[src/rtl/ov7670_pixel_assembler_if.sv]
// Pixel stream from the OV7670 assembler to the convolution engine:
// head pixel, its coordinates and frame/line markers, plus the consumer's take pulse.
interface ov7670_pixel_assembler_if;
   logic        colour_load_comp;
   logic [23:0] colour_data;
   logic        colour_ready;
   logic [8:0]  pix_x;
   logic [7:0]  pix_y;
   logic        frame_start;
   logic        line_end;

   modport master (
      input  colour_load_comp,
      output colour_data,
      output colour_ready,
      output pix_x,
      output pix_y,
      output frame_start,
      output line_end
   );

   modport slave (
      output colour_load_comp,
      input  colour_data,
      input  colour_ready,
      input  pix_x,
      input  pix_y,
      input  frame_start,
      input  line_end
   );
endinterface

[src/rtl/ov7670_pixel_assembler.sv]
// Oversamples the OV7670 camera bus in the clk_50M domain, pairs bytes into RGB565,
// expands to RGB888 and queues tagged pixels in a small first-word-fall-through FIFO.
module ov7670_pixel_assembler #(
   parameter int H_PIXELS   = 320,
   parameter int V_LINES    = 240,
   parameter int FIFO_DEPTH = 8
) (
   input  logic                          clk_50M,
   input  logic                          rst,
   input  logic                          PCLK,
   input  logic                          VS,
   input  logic                          HS,
   input  logic [7:0]                    OV7670_In_data,
   input  logic                          Init_Comp,
   ov7670_pixel_assembler_if.master      pix_bus,
   output logic                          overflow
);

   localparam int AW      = $clog2(FIFO_DEPTH);
   localparam int ENTRY_W = 24 + 9 + 8 + 2;
   localparam int N_CTL   = 3;

   localparam logic [8:0]  X_LAST    = 9'(H_PIXELS - 1);
   localparam logic [7:0]  Y_LAST    = 8'(V_LINES - 1);
   localparam logic [AW:0] DEPTH_CNT = (AW + 1)'(FIFO_DEPTH);

   localparam logic [1:0] ST_IDLE       = 2'd0;
   localparam logic [1:0] ST_WAIT_FRAME = 2'd1;
   localparam logic [1:0] ST_LINE       = 2'd2;
   localparam logic [1:0] ST_BLANK      = 2'd3;

   // Control pins: bit 2 = PCLK, bit 1 = VS, bit 0 = HS. Third stage feeds edge detection.
   logic [N_CTL-1:0] ctl_pins;
   logic [N_CTL-1:0] ctl_s2;
   logic [N_CTL-1:0] ctl_s3;

   assign ctl_pins = {PCLK, VS, HS};

   generate
      for (genvar gi = 0; gi < N_CTL; gi++) begin : g_ctl_sync
         logic [2:0] chain_reg;
         always_ff @(posedge clk_50M or negedge rst) begin
            if (!rst) begin
               chain_reg <= 3'b000;
            end else begin
               chain_reg <= {chain_reg[1:0], ctl_pins[gi]};
            end
         end
         assign ctl_s2[gi] = chain_reg[1];
         assign ctl_s3[gi] = chain_reg[2];
      end
   endgenerate

   // Data takes the same two stages as PCLK so it is sampled alongside the strobe.
   logic [7:0] d_s1_reg;
   logic [7:0] d_s2_reg;

   always_ff @(posedge clk_50M or negedge rst) begin
      if (!rst) begin
         d_s1_reg <= 8'h00;
         d_s2_reg <= 8'h00;
      end else begin
         d_s1_reg <= OV7670_In_data;
         d_s2_reg <= d_s1_reg;
      end
   end

   logic pclk_rise;
   logic vs_rise;
   logic vs_fall;
   logic hs_s2;
   logic hs_rise;
   logic hs_fall;

   assign pclk_rise = ctl_s2[2] & ~ctl_s3[2];
   assign vs_rise   = ctl_s2[1] & ~ctl_s3[1];
   assign vs_fall   = ~ctl_s2[1] & ctl_s3[1];
   assign hs_s2     = ctl_s2[0];
   assign hs_rise   = ctl_s2[0] & ~ctl_s3[0];
   assign hs_fall   = ~ctl_s2[0] & ctl_s3[0];

   logic [1:0] state_reg,   state_next;
   logic       phase_reg,   phase_next;
   logic [7:0] hi_byte_reg, hi_byte_next;
   logic [8:0] x_reg,       x_next;
   logic [7:0] y_reg,       y_next;
   logic       push;

   always_comb begin
      state_next   = state_reg;
      phase_next   = phase_reg;
      hi_byte_next = hi_byte_reg;
      x_next       = x_reg;
      y_next       = y_reg;
      push         = 1'b0;
      if (!Init_Comp) begin
         state_next = ST_IDLE;
         phase_next = 1'b0;
      end else if (state_reg != ST_IDLE && vs_rise) begin
         // New vertical blank: any partial line is abandoned.
         state_next = ST_WAIT_FRAME;
         phase_next = 1'b0;
      end else begin
         case (state_reg)
            ST_IDLE: begin
               state_next = ST_WAIT_FRAME;
            end
            ST_WAIT_FRAME: begin
               if (vs_fall) begin
                  y_next     = 8'd0;
                  state_next = ST_BLANK;
               end
            end
            ST_BLANK: begin
               phase_next = 1'b0;
               if (hs_rise) begin
                  x_next     = 9'd0;
                  state_next = ST_LINE;
               end
            end
            ST_LINE: begin
               if (hs_fall) begin
                  // A pending high byte is simply forgotten here.
                  state_next = ST_BLANK;
                  phase_next = 1'b0;
                  if (y_reg != Y_LAST) begin
                     y_next = y_reg + 8'd1;
                  end
               end else if (pclk_rise && hs_s2) begin
                  phase_next = ~phase_reg;
                  if (!phase_reg) begin
                     hi_byte_next = d_s2_reg;
                  end else begin
                     push   = 1'b1;
                     x_next = (x_reg == X_LAST) ? 9'd0 : x_reg + 9'd1;
                  end
               end
            end
            default: begin
               state_next = ST_IDLE;
            end
         endcase
      end
   end

   always_ff @(posedge clk_50M or negedge rst) begin
      if (!rst) begin
         state_reg   <= ST_IDLE;
         phase_reg   <= 1'b0;
         hi_byte_reg <= 8'h00;
         x_reg       <= 9'd0;
         y_reg       <= 8'd0;
      end else begin
         state_reg   <= state_next;
         phase_reg   <= phase_next;
         hi_byte_reg <= hi_byte_next;
         x_reg       <= x_next;
         y_reg       <= y_next;
      end
   end

   // RGB565 -> RGB888 by replicating the top bits into the new LSBs.
   logic [15:0]        rgb565;
   logic [23:0]        rgb888;
   logic [ENTRY_W-1:0] push_entry;

   assign rgb565     = {hi_byte_reg, d_s2_reg};
   assign rgb888     = {rgb565[15:11], rgb565[15:13],
                        rgb565[10:5],  rgb565[10:9],
                        rgb565[4:0],   rgb565[4:2]};
   assign push_entry = {rgb888, x_reg, y_reg,
                        (x_reg == 9'd0) && (y_reg == 8'd0),
                        (x_reg == X_LAST)};

   logic [ENTRY_W-1:0] mem [FIFO_DEPTH];
   logic [AW-1:0]      wr_ptr_reg;
   logic [AW-1:0]      rd_ptr_reg;
   logic [AW-1:0]      rd_ptr_next;
   logic [AW:0]        count_reg;
   logic [AW:0]        count_next;
   logic [AW:0]        remain;
   logic               pop_ok;
   logic               push_ok;
   logic [ENTRY_W-1:0] head_reg;
   logic [ENTRY_W-1:0] head_next;
   logic               ready_reg;

   assign pop_ok  = pix_bus.colour_load_comp && (count_reg != '0);
   assign push_ok = push && ((count_reg != DEPTH_CNT) || pop_ok);

   // Head register holds whatever will sit at the front after this cycle's pop/push.
   always_comb begin
      remain      = count_reg - (AW + 1)'(pop_ok);
      count_next  = remain + (AW + 1)'(push_ok);
      rd_ptr_next = rd_ptr_reg + AW'(pop_ok);
      head_next   = '0;
      if (count_next != '0) begin
         if (remain == '0) begin
            head_next = push_entry;
         end else begin
            head_next = mem[rd_ptr_next];
         end
      end
   end

   always_ff @(posedge clk_50M) begin
      if (push_ok) begin
         mem[wr_ptr_reg] <= push_entry;
      end
   end

   always_ff @(posedge clk_50M or negedge rst) begin
      if (!rst) begin
         wr_ptr_reg <= '0;
         rd_ptr_reg <= '0;
         count_reg  <= '0;
         head_reg   <= '0;
         ready_reg  <= 1'b0;
         overflow   <= 1'b0;
      end else begin
         if (push_ok) begin
            wr_ptr_reg <= wr_ptr_reg + AW'(1);
         end
         rd_ptr_reg <= rd_ptr_next;
         count_reg  <= count_next;
         head_reg   <= head_next;
         ready_reg  <= (count_next != '0);
         if (push && !push_ok) begin
            overflow <= 1'b1;
         end else if (vs_rise) begin
            overflow <= 1'b0;
         end
      end
   end

   assign pix_bus.colour_data  = head_reg[42:19];
   assign pix_bus.pix_x        = head_reg[18:10];
   assign pix_bus.pix_y        = head_reg[9:2];
   assign pix_bus.frame_start  = head_reg[1];
   assign pix_bus.line_end     = head_reg[0];
   assign pix_bus.colour_ready = ready_reg;

endmodule
[src/flat_wrapper.sv]
// flat-port wrapper written by rule: the top's interface ports become plain ports
module ov7670_pixel_assembler_flat 
#(
   parameter int H_PIXELS   = 320,
   parameter int V_LINES    = 240,
   parameter int FIFO_DEPTH = 8
)
  (clk_50M, rst, PCLK, VS, HS, OV7670_In_data, Init_Comp, overflow, pix_bus_colour_load_comp, pix_bus_colour_data, pix_bus_colour_ready, pix_bus_pix_x, pix_bus_pix_y, pix_bus_frame_start, pix_bus_line_end);
  ov7670_pixel_assembler_if pix_bus_i ();
  input  logic clk_50M;
  input  logic rst;
  input  logic PCLK;
  input  logic VS;
  input  logic HS;
  input  logic [7:0] OV7670_In_data;
  input  logic Init_Comp;
  output logic overflow;
  input wire logic [$bits(pix_bus_i.colour_load_comp)-1:0] pix_bus_colour_load_comp;
  output wire logic [$bits(pix_bus_i.colour_data)-1:0] pix_bus_colour_data;
  output wire logic [$bits(pix_bus_i.colour_ready)-1:0] pix_bus_colour_ready;
  output wire logic [$bits(pix_bus_i.pix_x)-1:0] pix_bus_pix_x;
  output wire logic [$bits(pix_bus_i.pix_y)-1:0] pix_bus_pix_y;
  output wire logic [$bits(pix_bus_i.frame_start)-1:0] pix_bus_frame_start;
  output wire logic [$bits(pix_bus_i.line_end)-1:0] pix_bus_line_end;
  assign pix_bus_i.colour_load_comp = pix_bus_colour_load_comp;
  assign pix_bus_colour_data = pix_bus_i.colour_data;
  assign pix_bus_colour_ready = pix_bus_i.colour_ready;
  assign pix_bus_pix_x = pix_bus_i.pix_x;
  assign pix_bus_pix_y = pix_bus_i.pix_y;
  assign pix_bus_frame_start = pix_bus_i.frame_start;
  assign pix_bus_line_end = pix_bus_i.line_end;
  ov7670_pixel_assembler #(.H_PIXELS(H_PIXELS), .V_LINES(V_LINES), .FIFO_DEPTH(FIFO_DEPTH)) u_core (.clk_50M(clk_50M), .rst(rst), .PCLK(PCLK), .VS(VS), .HS(HS), .OV7670_In_data(OV7670_In_data), .Init_Comp(Init_Comp), .pix_bus(pix_bus_i), .overflow(overflow));
endmodule
[config.mk]
export PLATFORM = asap7
export DESIGN_NAME = ov7670_pixel_assembler_flat
export DESIGN_NICKNAME = d
export VERILOG_FILES = /design/src/rtl/ov7670_pixel_assembler_if.sv /design/src/rtl/ov7670_pixel_assembler.sv /design/src/flat_wrapper.sv
export SDC_FILE = /design/constraint.sdc
export NUM_CORES = 1
export LEC_CHECK = 0
export ABC_AREA = 1
export BUFFER_PORTS_ARGS = -buffer_cell BUFx2_ASAP7_75t_R
export CAP_MARGIN = 20
export CORE_AREA = 2 2 32.8 33
export CORNER = WC
export CTS_CLUSTER_SIZE = 40
export DETAILED_ROUTE_END_ITERATION = 8
export DIE_AREA = 0 0 34.8 35
export PLACE_DENSITY = 0.58
export SLEW_MARGIN = 20
export SYNTH_ARGS = -nofsm -noshare
export SYNTH_HDL_FRONTEND = slang
export SYNTH_SLANG_ARGS = --single-unit
[constraint.sdc]
# times in ps, capacitances in fF
create_clock -name clk_50M -period 595 [get_ports clk_50M]
set_input_delay 148.75 -clock clk_50M [delete_from_list [all_inputs] [get_ports clk_50M]]
set_output_delay 148.75 -clock clk_50M [all_outputs]
set_load 0.5 [all_outputs]
==> run summary, run 1 <==
The run finished with clean final reports. The vias after detailed routing is 17801. The synthesis-to-finish area growth came out at 10.2%. The remaining antenna violation count after routing is 0. The count of endpoints failing setup in the final report came out at 0. The maximum number of pins on one net before global-route repair came out at 55. For the final database, setup skew stands at 14.3 ps.

The wire length of the first global-routing pass came out at 9.09 mm. The total leakage power came out at 3540 nW. The detailed-route vias per instance is 6.76. The clock insertion delay at the later pin of the skew report came out at 137 ps. The count of yosys warnings during synthesis came out at 1. The largest individual stage delay along the critical path comes from the cell DFFASRHQNx1.

The critical-path maximum fanout came out at 19. TritonCTS built the clock tree. The maximum clock frequency is 1.76 GHz. The placed wire-length estimate after detailed placement came out at 4.01 mm. The total internal power came out at 1.48 mW.

The placed cell area came out at between 200 and 300 sq um. The area of the multi-input gates is 138 sq um. The overall die area came out at 1220 sq um.

The worst register-to-register path ends at u_core.mem[2][34]. Registers take approximately 120 sq um. The number of clock sinks seen by CTS came out at between 300 and 400. The routed wirelength normalized by instance count is ~2.2 um. 0 antenna diodes ended up in the layout. The endpoint arrival time on the critical path came out at around 690 ps.

STA classifies the critical path startpoint as a flip-flop. The fraction of power spent switching nets came out at 0.452. The net count of the finished layout is between 2000 and 2500. By area the synthesized netlist is led by DFFHQNx1 29%, NOR2x1 16%, DFFASRHQNx1 13%. The share of synthesized area in the top cell type comes to 0.290. The actual slew at the worst max-slew pin is ~160 ps.

The total global routing track utilization came out at 0.0565. Counting every instance in the synthesized netlist gives 2180. The synthesized design contains 380 register bits. The worst slew slack as a fraction of its limit came out at 0.502. Including well taps, the total number of placed cells is 2585. The data required time at the worst endpoint is between 700 and 800 ps. The start-to-end type of the worst setup path is reg -> reg. The buffer levels on the longest clock path is 3. The combinational cell fraction of total power came out at 0.578. The worst hold slack across all endpoints came out at 11.6 ps. IR analysis of the VDD net gives a maximum drop of about 4900 uV. The synthesized netlist occupies a cell area of 282 sq um.

The number of design-rule violations left by the first detailed-router iteration came out at 286. Clock tree synthesis selected as its root buffer the cell BUFx8. In this run the critical register-to-register path is launched from u_core.count_reg[2].

The part of the power in the clock network is 0.173. The number of filler cells placed in the layout came out at 4289. Traced cell by cell, the critical path runs through BUFx2 > INVx1 > NOR2x1 > NAND3x1 > AND3x1 > AND3x1 > BUFx3 > NOR2x1 > AO21x1. The final core area utilization came out at 0.328. The net switching power figure came out at 1.22 mW. A synthesized cell averages around 0.13 sq um.

The number of pins exceeding their max-slew limit in the final report came out at 0. In the finished design, the share of the clock period the worst path needs comes to 0.953. The final cell count without fillers came out at about 2600. The final hold violation count was 0. The pre-antenna-repair detailed-routing pass consisted of 4 iterations.

The number of I/O port buffers came out at 59. The flip-flop count of the largest register after layout came out at 280. After floorplanning, the core was sized to cover 946 sq um. The path class of the tightest hold or removal check is in -> reg.

The placement row count is 114. The number of distinct library cells after synthesis came out at 33. The shortest period the worst path allows came out at between 500 and 600 ps. Of the synthesized area, sequential elements account for 0.424. The register share of total power came out at 0.249.

60 I/O pins were placed. The maximum level of the CTS H-tree is 1. The critical path starts at u_core.count_reg[2].

The highest cell delay on the worst timing path came out at 106 ps. The overall die height is between 30 and 40 um. The total clock buffers created by CTS is 23.

The DRC violations left is 0. The total of max-cap violations came out at 0. The starting density of the core came out at 0.298. The worst setup path endpoint is u_core.mem[2][34].

The total length of routed wires is 5.82 mm. Leaving out fill and tap cells, the most frequent cells in the layout are 500 x NOR2x1, 308 x AO21x1, 280 x DFFHQNx1, 246 x INVx1, 221 x OAI21x1. The register clock-pin slew on the reported worst setup and hold paths came out at 24 ps.

The worst-case reg-to-reg path depth is 9. The final global-route overflow total came out at 0. In this run the horizontal extent of the chip is between 30 and 40 um.

Setup repair after global routing left no endpoint under its margin. In this run the most critical hold path is launched from OV7670_In_data[0]. The routability-driven placement congestion ratio is approximately 0.54. Summed over all instances, the cell type with the most area after synthesis is DFFHQNx1.

Across all register-to-register paths, the minimum setup slack is 28 ps. Dividing total power by cell area gives a power density of a little under 9000 nW/um^2. The library cell used most frequently in the layout, excluding fill and tap cells, is NOR2x1. The via count of the first global-routing pass is 16385. With fillers left out, the area of the finished cells amounts to 311 sq um. Of the cells placed in the final design, the portion with a size suffix greater than 1 is 0.146. STA classifies the critical path endpoint as a flip-flop.
[final cells by class]
class	instances	share of cell area
tap	286	0.0268
sequential	380	0.385
tie	100	0.0141
clock inverter	8	0.00253
inverter	253	0.0360
multi-input combinational	1381	0.445
clock buffer	33	0.0286
timing repair buffer	194	0.0621
[metal layers]
| metal | vias to the layer above | track usage | wire length [um] |
|---|---|---|---|
| M1 | 7123 | - | - |
| M2 | 10010 | 0.142 | 2600 |
| M3 | 593 | 0.115 | 2810 |
| M4 | 73 | 0.00941 | 331 |
| M5 | 2 | 0.00675 | 75 |
| M6 | 0 | 0 | 1 |
| M7 | - | 0 | 0 |
[through the flow]
step	worst slack (ps)	TNS, ps	total power [mW]
2_1_floorplan	46.5	0	1.98
3_3_place_gp	0.516	0	2.26
3_5_place_dp	-8.54	-307	2.27
4_1_cts	24.3	0	2.73
5_1_grt	4.19	0	2.83
6_report	28.0	0	2.70
[how the worst min path moves through the flow]
| stage | end | depth (start not counted) |
|---|---|---|
| finish | u_core.d_s1_reg[0] | 1 |
| CTS | u_core.d_s1_reg[2] | 1 |
| global route | u_core.d_s1_reg[0] | 1 |
| global placement | u_core.d_s2_reg[2] | 1 |
| detailed placement | u_core.d_s2_reg[4] | 1 |
| floorplan | u_core.d_s2_reg[0] | 1 |
[cell families after synthesis]
kind of cell              Yosys count  share of synthesized area
xor gates and xnor gates           10                    0.00569
other                               1                   0.000155
and+or+nand+nor                   677                      0.229
DFF                               380                      0.424
AOI/OAI and AO/OA                 694                      0.255
buffers and inverters             418                     0.0856
[critical path, delay by kind of cell (launching register included)]
family                 cells  cell delay (ps)
buffers and inverters      3              146
AOI/OAI and AO/OA          1               37
and+or+nand+nor            5              250
DFF                        1              106
[repair_timing]
item	CTS	global route
resized for setup	0	2
hold endpoints to repair	0	7
hold buffers	0	7
setup endpoints to repair	0	31
setup buffers	0	1
[cell usage after synthesis (all sizes together)]
library cell,instances
OA21,6
AND3,23
AND4,7
OR3,2
NAND3,40
NOR2,533
DFFHQN,280
NOR3,3
AO32,2
OAI21,221
OAI22,1
NAND2,21
DFFASRHQN,100
XNOR2,1
XOR2,9
AOI21,154
BUF,165
AOI211,1
TIEHI,1
AOI22,1
AND2,48
INV,253
AO21,308
[power by group through the flow]
stage | clock (mW) | sequential (mW) | combinational, mW
detailed placement | 0 | 0.692 | 1.58
finish | 0.469 | 0.673 | 1.56
floorplan | 0 | 0.686 | 1.29
global route | 0.496 | 0.676 | 1.66
CTS | 0.477 | 0.674 | 1.58
global placement | 0 | 0.692 | 1.57
No activity file was read; power rests on OpenSTA's default activity.
==> run 2: changes to the inputs <==
--- a/config.mk
+++ b/config.mk
@@ -8,13 +8,15 @@
 export ABC_AREA = 1
 export BUFFER_PORTS_ARGS = -buffer_cell BUFx2_ASAP7_75t_R
 export CAP_MARGIN = 20
+export CELL_PAD_IN_SITES_DETAIL_PLACEMENT = 1
+export CELL_PAD_IN_SITES_GLOBAL_PLACEMENT = 2
 export CORE_AREA = 2 2 32.8 33
 export CORNER = WC
 export CTS_CLUSTER_SIZE = 40
 export DETAILED_ROUTE_END_ITERATION = 8
 export DIE_AREA = 0 0 34.8 35
-export PLACE_DENSITY = 0.58
-export SLEW_MARGIN = 20
+export PLACE_DENSITY = 0.74
+export SLEW_MARGIN = 30
 export SYNTH_ARGS = -nofsm -noshare
 export SYNTH_HDL_FRONTEND = slang
 export SYNTH_SLANG_ARGS = --single-unit
==> run 2 against run 1 <==
Clock power increased by 0.9%. Combinational power about the same. Final cell count grew 0.61%. Die area stayed put. Via count is 2.2% higher. Utilization increased by 0.18 points. Flip-flop and latch count did not move. Non-clock buffer count up 13. Largest cell class unchanged. Register-to-register slack worse by 3 ps. Count of clock-buffer cells in the layout increased by 1. First-iteration DRC count down 1.7%. Hold slack better by 13 ps.
==> run summary, run 2 (synthesis gave the netlist of run 1 again) <==
In this run the critical register-to-register path is captured at u_core.head_reg[31]. The routed wirelength normalized by instance count came out at around 2.4 um. The total negative slack for setup checks came out at 0 ps.

The power density relative to cell area is 8730 nW/um^2. The sequential cell area came out at 120 sq um. Across the run, the number of max-cap violations was 0. The overall die area came out at 1220 sq um. In the layout the commonest cells are 500 x NOR2x1, 308 x AO21x1, 280 x DFFHQNx1, 246 x INVx1, 221 x OAI21x1. The final hold violation count came out at 0.

Routability-driven placement finished with a final weighted congestion of 0.542. For this block, the initial DRC count from the detailed router was 281. The total global routing track utilization is 0.0611. The routed layout has around 18000 vias. The first detailed-routing pass ran for 3 iterations. The clock insertion delay at the later pin of the skew report is between 100 and 150 ps. The area of the multi-input gates came out at 138 sq um. The net count of the finished layout is 2362. At the pin with the least slew margin, the transition time is ~160 ps.

The worst hold slack across all endpoints came out at 24.2 ps. The peak ir drop on the vdd network came out at 3580 uV. The number of I/O port buffers came out at 59. Data on the critical path is required at its endpoint by roughly 700 ps.

The placed cell area is 301 sq um. The most critical setup path has its startpoint at u_core.count_reg[1]. The maximum level of the CTS H-tree is 1. The worst-case reg-to-reg path depth came out at 11. On the final layout, the worst clock skew is 14.8 ps.

The clock drives 380 sinks. The worst setup slack for register-to-register paths is 26 ps. The worst setup path is launched from a flip-flop.

The initial utilization of the core area, before any placement, comes to 0.298. The number of pins exceeding their max-slew limit in the final report came out at 0. The path class of the tightest hold or removal check is in -> async.

The remaining antenna violation count after routing came out at 0. TritonCTS built the clock tree. STA puts the critical path data arrival time at about 670 ps.

Global routing finished with a remaining overflow of 0. Setup repair after global routing left no endpoint under its margin. The placement row count came out at 114.

In this run the critical register-to-register path is launched from u_core.count_reg[1]. Dividing the detail-routed via count by the number of cells gives around 6.9. The number of top-level pins came out at 60. Of the available clock period, the critical path in the final layout requires 0.957. Once layout is complete, the utilization of the core stands at 0.330. The critical-path maximum fanout came out at 24. The count of antenna diodes in the layout is 0.

The register clock-pin slew on the reported worst setup and hold paths is 24 ps. STA classifies the critical path endpoint as a flip-flop. The area growth from synthesis to layout is 10.8%. The flip-flop count of the largest register after layout is 280. Measured along the y axis, the die boundary spans 35 um. The worst slew slack as a fraction of its limit is 0.499.

The total leakage power came out at approximately 3600 nW. The filler cells instantiated in the layout total 5249. Leaving out fill and tap cells, the most frequent cell in the layout is NOR2x1. The shortest period the worst path allows is about 570 ps. The wire-length estimate of the detail-placed layout is 4.41 mm. The via count of the first global-routing pass is roughly 18000. The clock passes through at most 3 buffers. The root buffer cell chosen for the clock tree is BUFx8. The share of layout cells above drive strength 1 came out at 0.151. The DRC violations left is 0. The power after layout came out at 2.73 mW.

For this run, the top clock speed supported by timing is about 1.8 GHz. Entering global routing, the biggest net connects 44 pins. TritonCTS created 24 clock buffers.

In this run the horizontal extent of the chip is 34.8 um. The run finished with clean final reports. The count of endpoints failing setup in the final report came out at 0. For this block, the routed nets add up to 6.26 mm of wire.

The wire length of the first global-routing pass is 9.79 mm. The start-to-end type of the worst setup path is reg -> reg. Summing all non-filler instances in the final layout gives an area of 312 sq um. The core footprint came out at 946 sq um.
[run 2: what timing repair did]
action                                  4_1_cts  5_1_grt
gates resized for setup                       0        1
endpoints found under the setup margin        0       65
endpoints found under the hold margin         9        2
setup buffers                                 0        1
hold buffers                                  9        2
[run 2: stage by stage]
step / setup slack (ps) / std cells
floorplan: 46.5 / 2279
global placement: 12.8 / 2595
detailed placement: 0.929 / 2595
CTS: 8.16 / 2648
global route: 5.73 / 2651
finish: 25.5 / 2651
[run 2: final cells by class]
cell class | count | share of cell area
clock buffer | 34 | 0.0282
clock inverter | 10 | 0.00439
inverter | 253 | 0.0358
multi-input combinational | 1381 | 0.442
sequential | 380 | 0.383
tap | 286 | 0.0267
tie | 100 | 0.0140
timing repair buffer | 207 | 0.0657
[run 2: layer usage]
layer / share of wire / vias to the layer above / wire length, um / global-route usage
M7: 0 / - / 0 / 0
M2: 0.44 / 10441 / 2770 / 0.150
M5: 0.013 / 0 / 80 / 0.00711
M3: 0.49 / 531 / 3070 / 0.127
M1: - / 7153 / - / -
M4: 0.054 / 76 / 338 / 0.0103
M6: 0 / 0 / 0 / 0
[run 2: worst max-delay path by stage]
| stage | end | cells after the start |
|---|---|---|
| 2_1_floorplan | u_core.head_reg[32] | 12 |
| 3_3_place_gp | u_core.head_reg[26] | 12 |
| 3_5_place_dp | u_core.mem[3][9] | 10 |
| 4_1_cts | u_core.mem[3][15] | 10 |
| 5_1_grt | u_core.head_reg[16] | 12 |
| 6_report | u_core.head_reg[31] | 11 |
[run 2: worst max-delay path, stage by stage, from the launching register on]
cell         delay [ps]
DFFASRHQNx1         120
NAND2x2              42
OAI21x1              30
BUFx6f               38
NOR2x1               31
NOR2x2               52
BUFx6f               57
NOR2x1               33
OAI21x1              21
NAND3x1              34
AOI21x1              32
NOR2x2               16
[run 2: power breakdown]
group | internal (mW) | switching (mW) | leakage, nW | total (mW)
registers | 0.642 | 0.0288 | 1170 | 0.672
logic | 0.593 | 0.988 | 2200 | 1.58
clock network | 0.251 | 0.222 | 204 | 0.473
total | 1.49 | 1.24 | 3570 | 2.73
==> run 3: changes to the inputs <==
--- a/config.mk
+++ b/config.mk
@@ -6,7 +6,6 @@
 export NUM_CORES = 1
 export LEC_CHECK = 0
 export ABC_AREA = 1
-export BUFFER_PORTS_ARGS = -buffer_cell BUFx2_ASAP7_75t_R
 export CAP_MARGIN = 20
 export CELL_PAD_IN_SITES_DETAIL_PLACEMENT = 1
 export CELL_PAD_IN_SITES_GLOBAL_PLACEMENT = 2
@@ -15,7 +14,8 @@
 export CTS_CLUSTER_SIZE = 40
 export DETAILED_ROUTE_END_ITERATION = 8
 export DIE_AREA = 0 0 34.8 35
-export PLACE_DENSITY = 0.74
+export DONT_BUFFER_PORTS = 1
+export PLACE_DENSITY = 0.73
 export SLEW_MARGIN = 30
 export SYNTH_ARGS = -nofsm -noshare
 export SYNTH_HDL_FRONTEND = slang
==> run 3 against run 2 <==
Die area stayed put. First-iteration DRC count up 13%. Non-clock buffer count decreased by 82. Via count down 1.0%. Clock power grew 3%. Combinational power shrank 4%. Global-route usage is 0.057 points lower. Utilization is 0.76 points lower. Hold slack gained 7.7 ps. Count of clock-buffer cells in the layout stayed put. Sequential share of layout area is 0.91 points higher. Critical endpoint is now u_core.head_reg[34]. Highest routed layer unchanged.
==> run summary, run 3 (synthesis gave the netlist of run 1 again) <==
Buffers inserted during clock tree synthesis total 24. The overall die height came out at 35 um. The critical-path maximum fanout is 18.

The total length of routed wires came out at between 6 and 7 mm. The buffer levels on the longest clock path came out at 3. The total global routing track utilization came out at 0.0606. The die outline width is between 30 and 40 um.

The cell repeated most along the worst path is NOR2x2. The wire length of the first global-routing pass came out at 9.67 mm. The worst setup path is captured at a flip-flop. The endpoint arrival time on the critical path is 675 ps. Summed over all cells, the static leakage comes to 3390 nW.

The maximum clock frequency is 1.74 GHz. The count of endpoints failing setup in the final report is 0. The synthesis-to-finish area growth came out at 8.25%. The number of design-rule violations left by the first detailed-router iteration came out at between 300 and 400. TritonCTS built the clock tree.

The detailed-route vias per instance is 7.01. The via count of the first global-routing pass is ~17000. The starting density of the core is 0.298.

The total of max-cap violations came out at 0. The maximum level of the CTS H-tree came out at 1. The routed length on M2 came out at 2.77 mm.

The actual slew at the worst max-slew pin is roughly 160 ps. The wire length on M3 is 3.05 mm. In the routed design, unresolved DRC markers number 0. The final core area utilization came out at 0.323. In the layout the commonest cells are 499 x NOR2x1, 308 x AO21x1, 280 x DFFHQNx1, 246 x INVx1, 221 x OAI21x1. The final cell count without fillers is 2569. The peak ir drop on the vdd network is 3980 uV. In the detailed route, the total length drawn on M4 is 346 um. The overall die area came out at 1220 sq um.

The register with the most flip-flops in the layout has 280 of them. The worst setup path is of the reg -> reg kind. The type of element launching the critical path is a flip-flop.

The number of placed instances, taps included is 2487. The maximum number of pins on one net before global-route repair came out at 101. The run finished with clean final reports. The routed wirelength normalized by instance count came out at 2.43 um. The standard cell with the maximum stage delay on the critical path is DFFASRHQNx1. The power density relative to cell area is 8760 nW/um^2. The placement row count is 114. The shortest period the worst path allows came out at 575 ps.

The routability-driven placement congestion ratio came out at between 0.5 and 0.6. The cell sitting at the root of the clock tree is a BUFx8. The number of clock sinks seen by CTS came out at 380. Dividing the final minimum period by the clock period gives 0.966. The count of TritonRoute iterations in the first routing pass is 4. The placed wire-length estimate after detailed placement came out at 4.05 mm.

The number of antenna diodes in the final layout is 0. The vias after detailed routing came out at 18018. The layout net count came out at 2280. The critical path goes through INVx2 > NOR2x2 > INVx2 > NOR2x1 > NAND3x2 > NOR2x2 > NAND3x1 > NAND2x1 > NAND2x1 > NOR2x2 > BUFx10 > NOR2x2. The data required time at the worst endpoint came out at between 600 and 700 ps. For the final database, setup skew stands at 16.0 ps.

The worst slew slack as a fraction of its limit is 0.492. In this design, the stage delay of the slowest critical-path cell is 125 ps. Port buffering added 0 buffers.

The total negative slack for setup checks came out at 0 ps. The final global-route overflow total came out at 0. The register clock-pin slew on the reported worst setup and hold paths is 25 ps. The clock insertion delay at the later pin of the skew report is 141 ps. The final hold violation count was 0.

The share of layout cells above drive strength 1 came out at 0.122. The worst hold slack across all endpoints came out at 31.9 ps. The number of pins exceeding their max-slew limit in the final report came to 0.

The core region is between 900 and 1000 sq um. The remaining antenna violation count after routing came out at 0. The number of top-level pins came out at 60. The worst hold path belongs to the class in -> reg. The most frequent standard cell in the layout excluding fill and tap cells is NOR2x1.
run 3: cell count changes in the layout (fill, tap and decap cells not counted), sizes merged:
cell | previous run | this run
CKINVDC | 2 | 1
INV | 261 | 262
BUF | 241 | 159
run 3: area by class of cell:
| class | count | area (sq um) |
|---|---|---|
| multi-input cells | 1381 | 138 |
| clock inverters | 10 | 1.22 |
| flip-flops and latches | 380 | 120 |
| tie cells | 100 | 4.37 |
| inverters | 253 | 11.2 |
| repair buffers | 125 | 13.0 |
| well taps | 286 | 8.34 |
| clock buffers | 34 | 9.07 |
| fillers | 5116 | 641 |
run 3: final timing paths:
| check | from | to | slack (ps) | depth (start not counted) |
|---|---|---|---|---|
| worst max-delay path | u_core.state_reg[0] | u_core.head_reg[34] | 20 | 12 |
| worst min-delay path | OV7670_In_data[6] | u_core.d_s1_reg[6] | 32 | 2 |
| worst max register to register | u_core.state_reg[0] | u_core.head_reg[34] | 20 | 12 |
| worst min register to register | u_core.d_s1_reg[1] | u_core.d_s2_reg[1] | 62 | 1 |
| max in group asynchronous | rst | u_core.head_reg[6] | 438 | 3 |
| min in group asynchronous | rst | u_core.d_s1_reg[4] | 34 | 2 |
run 3: power by group:
part / switching [mW] / internal (mW) / leakage (nW)
registers: 0.0296 / 0.641 / 1170
logic: 0.976 / 0.538 / 2010
clock network: 0.225 / 0.259 / 212
run 3: worst max-delay path, delay by kind of cell (launching register included):
kind | cells | cell delay [ps]
buffers and inverters | 3 | 106
AND/OR/NAND/NOR | 9 | 274
flip-flops | 1 | 125
run 3: what timing repair did:
item / 4_1_cts / 5_1_grt
endpoints found under the setup margin: 0 / 101
endpoints found under the hold margin: 111 / 4
hold buffers: 23 / 1
setup buffers: 0 / 12
run 3: routing by layer:
metal	vias to the layer above	part of all wire	global-route usage
M1	6988	-	-
M2	10394	0.44	0.149
M3	557	0.49	0.125
M4	79	0.055	0.0109
M5	0	0.013	0.00698
M6	0	0	0
M7	-	0	0
run 3: per-stage QoR:
step           cell area, sq um  setup slack [ps]  total power [mW]
2_1_floorplan               286              46.5              1.98
3_3_place_gp                291              22.3              2.19
3_5_place_dp                291              10.3              2.21
4_1_cts                     303             0.160              2.69
5_1_grt                     305             -1.81              2.80
6_report                    305              20.3              2.67
